## config.mk

```make
export PLATFORM = asap7
export DESIGN_NAME = shifter_writeback
export DESIGN_NICKNAME = d
export VERILOG_FILES = /design/src/rtl/shifter_writeback.sv
export SDC_FILE = /design/constraint.sdc
export NUM_CORES = 1
export LEC_CHECK = 0
export BUFFER_PORTS_ARGS = -buffer_cell BUFx4_ASAP7_75t_R
export CAP_MARGIN = 20
export CORE_MARGIN = 0.75
export CORE_UTILIZATION = 50
export CORNER = BC
export CTS_BUF_LIST = BUFx8_ASAP7_75t_R
export DETAILED_ROUTE_END_ITERATION = 12
export HOLD_SLACK_MARGIN = 10.0
export MAX_ROUTING_LAYER = M5
export PLACE_DENSITY = 0.78
export SLEW_MARGIN = 20
export SYNTH_ARGS = -nofsm -noshare
export SYNTH_HDL_FRONTEND = slang
export SYNTH_SLANG_ARGS = --single-unit
export TNS_END_PERCENT = 50
```

## constraint.sdc

```tcl
# times in ps, capacitances in fF
create_clock -name clk -period 216 [get_ports clk]
set_clock_uncertainty 20 [all_clocks]
set_input_delay 21.6 -clock clk [delete_from_list [all_inputs] [get_ports clk]]
set_output_delay 21.6 -clock clk [all_outputs]
set_load 1 [all_outputs]
```

## src/rtl/shifter_writeback.sv

```systemverilog
// shifter_writeback: MIC-1 shifter, C-bus register writeback, flag latch and MDR memory load
module shifter_writeback #(
  parameter int WIDTH = 32
) (
  input  logic             clk,
  input  logic             rst_n,
  input  logic [WIDTH-1:0] alu_out,
  input  logic             alu_n,
  input  logic             alu_z,
  input  logic             sll8,
  input  logic             sra1,
  input  logic [8:0]       c_sel,
  input  logic             cycle_en,
  input  logic             mem_rd_valid,
  input  logic [WIDTH-1:0] mem_rd_data,
  output logic [WIDTH-1:0] c_bus,
  output logic [WIDTH-1:0] h,
  output logic [WIDTH-1:0] opc,
  output logic [WIDTH-1:0] tos,
  output logic [WIDTH-1:0] cpp,
  output logic [WIDTH-1:0] lv,
  output logic [WIDTH-1:0] sp,
  output logic [WIDTH-1:0] pc,
  output logic [WIDTH-1:0] mdr,
  output logic [WIDTH-1:0] mar,
  output logic             n_flag,
  output logic             z_flag,
  output logic             err_shift,
  output logic             err_mdr
);
  logic [WIDTH-1:0] w_c_bus;
  logic [WIDTH-1:0] r_rf [9];
  logic             r_n, r_z, r_err_shift, r_err_mdr;
  always_comb
    w_c_bus = (sll8 & ~sra1) ? {alu_out[WIDTH-9:0], 8'h00} :
              (sra1 & ~sll8) ? {alu_out[WIDTH-1], alu_out[WIDTH-1:1]} : alu_out;
  always_ff @(posedge clk or negedge rst_n) begin
    if (!rst_n) begin
      for (int i = 0; i < 9; i++) r_rf[i] <= '0;
      r_n         <= 1'b0;
      r_z         <= 1'b0;
      r_err_shift <= 1'b0;
      r_err_mdr   <= 1'b0;
    end else begin
      for (int i = 0; i < 9; i++)
        if (cycle_en && c_sel[i]) r_rf[i] <= w_c_bus;
      if (mem_rd_valid) r_rf[1] <= mem_rd_data;
      if (cycle_en) begin
        r_n <= alu_n;
        r_z <= alu_z;
      end
      r_err_shift <= cycle_en & sll8 & sra1;
      r_err_mdr   <= mem_rd_valid & cycle_en & c_sel[1];
    end
  end
  assign c_bus     = w_c_bus;
  assign h         = r_rf[8];
  assign opc       = r_rf[7];
  assign tos       = r_rf[6];
  assign cpp       = r_rf[5];
  assign lv        = r_rf[4];
  assign sp        = r_rf[3];
  assign pc        = r_rf[2];
  assign mdr       = r_rf[1];
  assign mar       = r_rf[0];
  assign n_flag    = r_n;
  assign z_flag    = r_z;
  assign err_shift = r_err_shift;
  assign err_mdr   = r_err_mdr;
endmodule

```

# Word-level counts from Yosys, hierarchy flattened
# Index checks and enable logic that the tools add are counted.
classes:
  n_div: 0
  mul: 0
  reduce_logical: 10
  n_bitwise: 8
  n_addsub: 0
  muxes: 4
  n_shift: 0
  n_eq_ne: 0
  magnitude_cmp: 0
op_table:
  columns: ["op", "count"]
  rows:
  - ["$mux W32", 3]
  - ["$mux W31", 1]
  - ["$logic_and A1 B1 Y1", 9]
  - ["$and A1 B1 Y1", 6]
  - ["$not A1 Y1", 2]
  - ["$reduce_bool A2 Y1", 1]
word_totals:
  output_inout_bits: 324
  register_bits: 292
  latch_bits: 0
  inputBits: 81
  mem_count: 0
  mem_bits_ro: 0
  mem_bits_rw: 0
  word_cells: 35

# Depth between registers and ports, before layout
depth:
  depth_word: 6
  mapped_depth: 6
  mapped_depth_nobuf: 4

# Least setup slack after synthesis
# OpenSTA, ideal clock, no wires.
synth_path:
  kind: "input to register"
  from: "input port cycle_en"
  to: "register r_rf (netlist bit mar[30])"
  setup_time_ps: 14.7
  cell_stages: 6
  t_required_ps: 181.3
  setup_slack_ps: 44.7
  t_arrival_ps: 136.6
  path_buffers: 3
  path_cell_list: "BUFx3 -> BUFx3 -> NAND2x2 -> BUFx2 -> NAND2x1 -> OA21x2"
synth_between:
  elab_chain_len: 1
synth_lines:
  columns: ["item", "line", "rtl"]
  rows:
  - ["start: declaration", "13", "input logic cycle_en,"]
  - ["$logic_and A1 B1 Y1", "46", "if (cycle_en && c_sel[i]) r_rf[i] <= w_c_bus;"]
  - ["end signal: indexed assignment", "46", null]
  - ["end: declaration", "32", "logic [WIDTH-1:0] r_rf [9];"]
# Every way passes these cells.
# A chain may end at the register's enable or synchronous reset.

# Worst setup path in the final report
layout_path:
  from: "input port sra1"
  to: "output port c_bus[6]"
layout_between:
  elab_chain_len: 3
  word_cells_on_any_way: 5
  cone_classes: "mux: 2; bitwise: 3"
layout_lines:
  columns: ["item", "line", "rtl"]
  rows:
  - ["start: declaration", "11", "input logic sra1,"]
  - ["$and A1 B1 Y1 or $not A1 Y1 (tied branches)", "36, 35", null]
  - ["$mux W31 or $and A1 B1 Y1 (tied branches)", "36, 35", null]
  - ["$mux W32 (*)", "35", "w_c_bus = (sll8 & ~sra1) ? {alu_out[WIDTH-9:0], 8'h00} :"]
  - ["end: declaration", "16", "output logic [WIDTH-1:0] c_bus,"]
# Every way passes the cells marked *; elsewhere a longest branch is shown, timed or not.

==> results.json <==
{
  "grt_pass1_vias": 16000,
  "path_clk_slew_ps": 12,
  "power_leakage_nw": 154,
  "crit_path_end_kind": "primary output",
  "yosys_register_bits": 292,
  "p_int_mw": 4.21,
  "synthSimpleGateAreaFrac_pct": 15.1,
  "maxCapViolations": 0,
  "worstSetupStartpointType": "input pin",
  "wl_per_cell_um": 2.44,
  "reg2reg_to": "mdr[3]",
  "row_count": 74,
  "initial_core_util_pct": 50.8,
  "cts_htree_levels": 2,
  "synthXorXnorAreaFrac_pct": 0,
  "die-height_um": 21.8,
  "placed_cells": 2292,
  "timing.setup.critical_path_class": "input pin to primary output",
  "place.gp.congestion": 0.674,
  "power_density_nw_per_um2": 20800,
  "finalNonFillerCells": 2562,
  "rsz0062_at_grt": "no",
  "synth_compound_area_share_pct": 20.0,
  "seq_power_share_pct": 39.9,
  "cts_setup_buffers": 0,
  "layout.nets": 2474,
  "drcViolationCount": 0,
  "sw_frac_of_total_pct": 29.9,
  "power_switching_mw": 1.80,
  "syn-cell-area_sq_um": 206,
  "syn_avg_cell_area_sq_um": 0.141,
  "worst_slew_pin_slew_ps": 238,
  "cp.arrival_ps": 170,
  "vias": 17600,
  "comb_power_share_pct": 33.3,
  "wirelength_um": 6240,
  "area_delta_synth_final_pct": 40.2,
  "io_pins": 405,
  "setup_viol": 0,
  "post-dp-hpwl_um": 4430,
  "drv_slew": 0,
  "ff2ff_path_depth": 6,
  "first_pass_iters": 4,
  "pwr-share-clk_pct": 26.8,
  "cp_max_fo": 18,
  "postRouteAntennaNets": 0,
  "grt_usage_pct": 20.3,
  "portBuffers": 404,
  "reg2reg_slack_ps": 57,
  "drive_above_1_share_pct": 48.2,
  "outcome": "finished clean",
  "synthAdderAreaFrac_pct": 0,
  "cts_tree": "built",
  "drtIter0Drc": 472,
  "die_area_sq_um": 474,
  "hold_viol": 0,
  "numCtsBuffers": 35,
  "dieWidth_um": 21.8,
  "ir_worst_vdd_mv": 7.27,
  "root_buffer": "BUFx8",
  "overflow": 0,
  "seq_area_frac_synth_pct": 53.8,
  "via_per_inst": 6.86,
  "finalCritPeriodShare_pct": 97.9,
  "grt_first_pass_wirelength_um": 9280,
  "period_needed_ps": 211,
  "clock_latency_ps": 61,
  "yosysUniqueCellTypes": 20,
  "yosys_warnings": 1,
  "reg2reg_from": "mdr[3]",
  "max_freq_mhz": 4730,
  "core_sq_um": 405,
  "fin_setup_tns_ps": 0,
  "grt_max_degree": 58,
  "relSlewSlack_pct": 25.6,
  "cp.required_ps": 174,
  "syn_inst": 1459,
  "cts.sinks": 292,
  "clock_path_buffers": 3,
  "hp-class": "input pin to async pin",
  "synth_comb_area_leader": "compound AO/OA/AOI/OAI gates",
  "diodes": 0
}
Yosys cell counts:
library cell / number / share of area [%]
NAND2x1: 265 / 11
NAND2x2: 3 / 0.21
AO22x1: 1 / 0.064
NOR2x1: 2 / 0.085
OR3x1: 32 / 1.4
BUFx6f: 20 / 1.4
BUFx2: 70 / 2.5
OA21x2: 326 / 16
NOR2x2: 1 / 0.071
DFFASRHQNx1: 292 / 54
INVx1: 298 / 6.3
OA211x2: 24 / 1.4
AND2x2: 23 / 0.98
BUFx3: 17 / 0.72
OAI21x1: 1 / 0.057
AO21x1: 55 / 2.3
BUFx4f: 2 / 0.11
AND3x1: 11 / 0.47
TIEHIx1: 1 / 0.021
OR2x2: 15 / 0.64
how the worst max path moves through the flow:
stage	endpoint	cells after the start	slack [ps]	startpoint
after floorplan	mar[30]	6	45	cycle_en
after global placement	c_bus[13]	5	1	sll8
after detailed placement	c_bus[20]	6	-2	sra1
after CTS	c_bus[10]	6	1	sra1
after global routing	c_bus[6]	6	1	sra1
final	c_bus[6]	6	5	sra1
through the flow:
step / area, sq um / hold WS, ps / util [%] / power (mW) / setup slack, ps
after global placement: 265 / 8.37 / 65.5 / 4.28 / 0.994
final: 288 / 3.14 / 71.3 / 6.01 / 4.61
after detailed placement: 265 / 8.91 / 65.5 / 4.29 / -1.91
after global routing: 288 / 10.5 / 71.3 / 6.16 / 0.969
after CTS: 288 / 10.2 / 71.2 / 5.98 / 1.02
after floorplan: 218 / -15.3 / - / 3.43 / 44.7
placed cells by master (no fill, tap or decap):
| cell | n |
|---|---|
| AND2x2 | 23 |
| AND3x1 | 11 |
| AO21x1 | 51 |
| AO21x2 | 4 |
| AO22x1 | 1 |
| BUFx2 | 212 |
| BUFx3 | 70 |
| BUFx4 | 403 |
| BUFx6f | 30 |
| BUFx8 | 40 |
| DFFASRHQNx1 | 292 |
| INVx1 | 308 |
| INVx2 | 5 |
| INVx3 | 1 |
| INVx4 | 1 |
| INVx5 | 1 |
| NAND2x1 | 260 |
| NAND2x2 | 8 |
| NOR2x1 | 2 |
| NOR2x2 | 1 |
| OA211x2 | 24 |
| OA21x2 | 326 |
| OAI21x1 | 1 |
| OR2x2 | 15 |
| OR3x1 | 32 |
| TIEHIx1 | 292 |
routing by layer:
layer  global-route usage (%)  vias up  routed length [um]
M3                       31.5     1682                3010
M4                       5.17      332                 946
M5                       4.71        0                 316
M6                          -        0                   0
M7                          -        -                   0
M1                          -     6039                   -
M2                       35.2     9525                1960
sequential cells by signal, summed over array words and instances (netlist names):
name / cells
pc: 32
mdr: 32
tos: 32
err_shift: 1
h: 32
sp: 32
n_flag: 1
mar: 32
opc: 32
cpp: 32
err_mdr: 1
lv: 32
z_flag: 1
power groups by stage:
| stage | Combinational (mW) | Clock (mW) | Sequential, mW |
|---|---|---|---|
| floorplan | 1.04 | 0 | 2.39 |
| global placement | 1.86 | 0 | 2.42 |
| detailed placement | 1.87 | 0 | 2.42 |
| CTS | 1.99 | 1.60 | 2.39 |
| global route | 2.08 | 1.67 | 2.41 |
| finish | 2.00 | 1.61 | 2.40 |
cell families (layout without fill, tap and decap cells):
logic type,count (synthesis),count (layout)
compound gates,407,407
buf+inv,407,1071
flops,292,292
other cells,1,292
simple gates,352,352
critical path, cell delays in order:
cell and delay, ps:
BUFx4 22, INVx1 15, BUFx3 26, AO21x1 20
AO21x1 28, BUFx4 29
timing repair:
item                                    in CTS  in global routing
hold buffers                               208                  4
gates cloned                                 0                  0
pin swaps                                    0                  0
resized for setup                            2                  3
hold endpoints to repair                   584                 11
endpoints found under the setup margin       2                  3
layout make-up:
class | count | area [sq um]
sequential | 292 | 111
inverter | 298 | 13.0
clock buffer | 40 | 7.00
multi-input combinational | 759 | 72.5
fill | 1918 | 116
tie | 292 | 12.8
tap | 148 | 4.32
timing repair buffer | 715 | 67.1
clock inverter | 18 | 0.977
(Power assumes the default switching activity.)
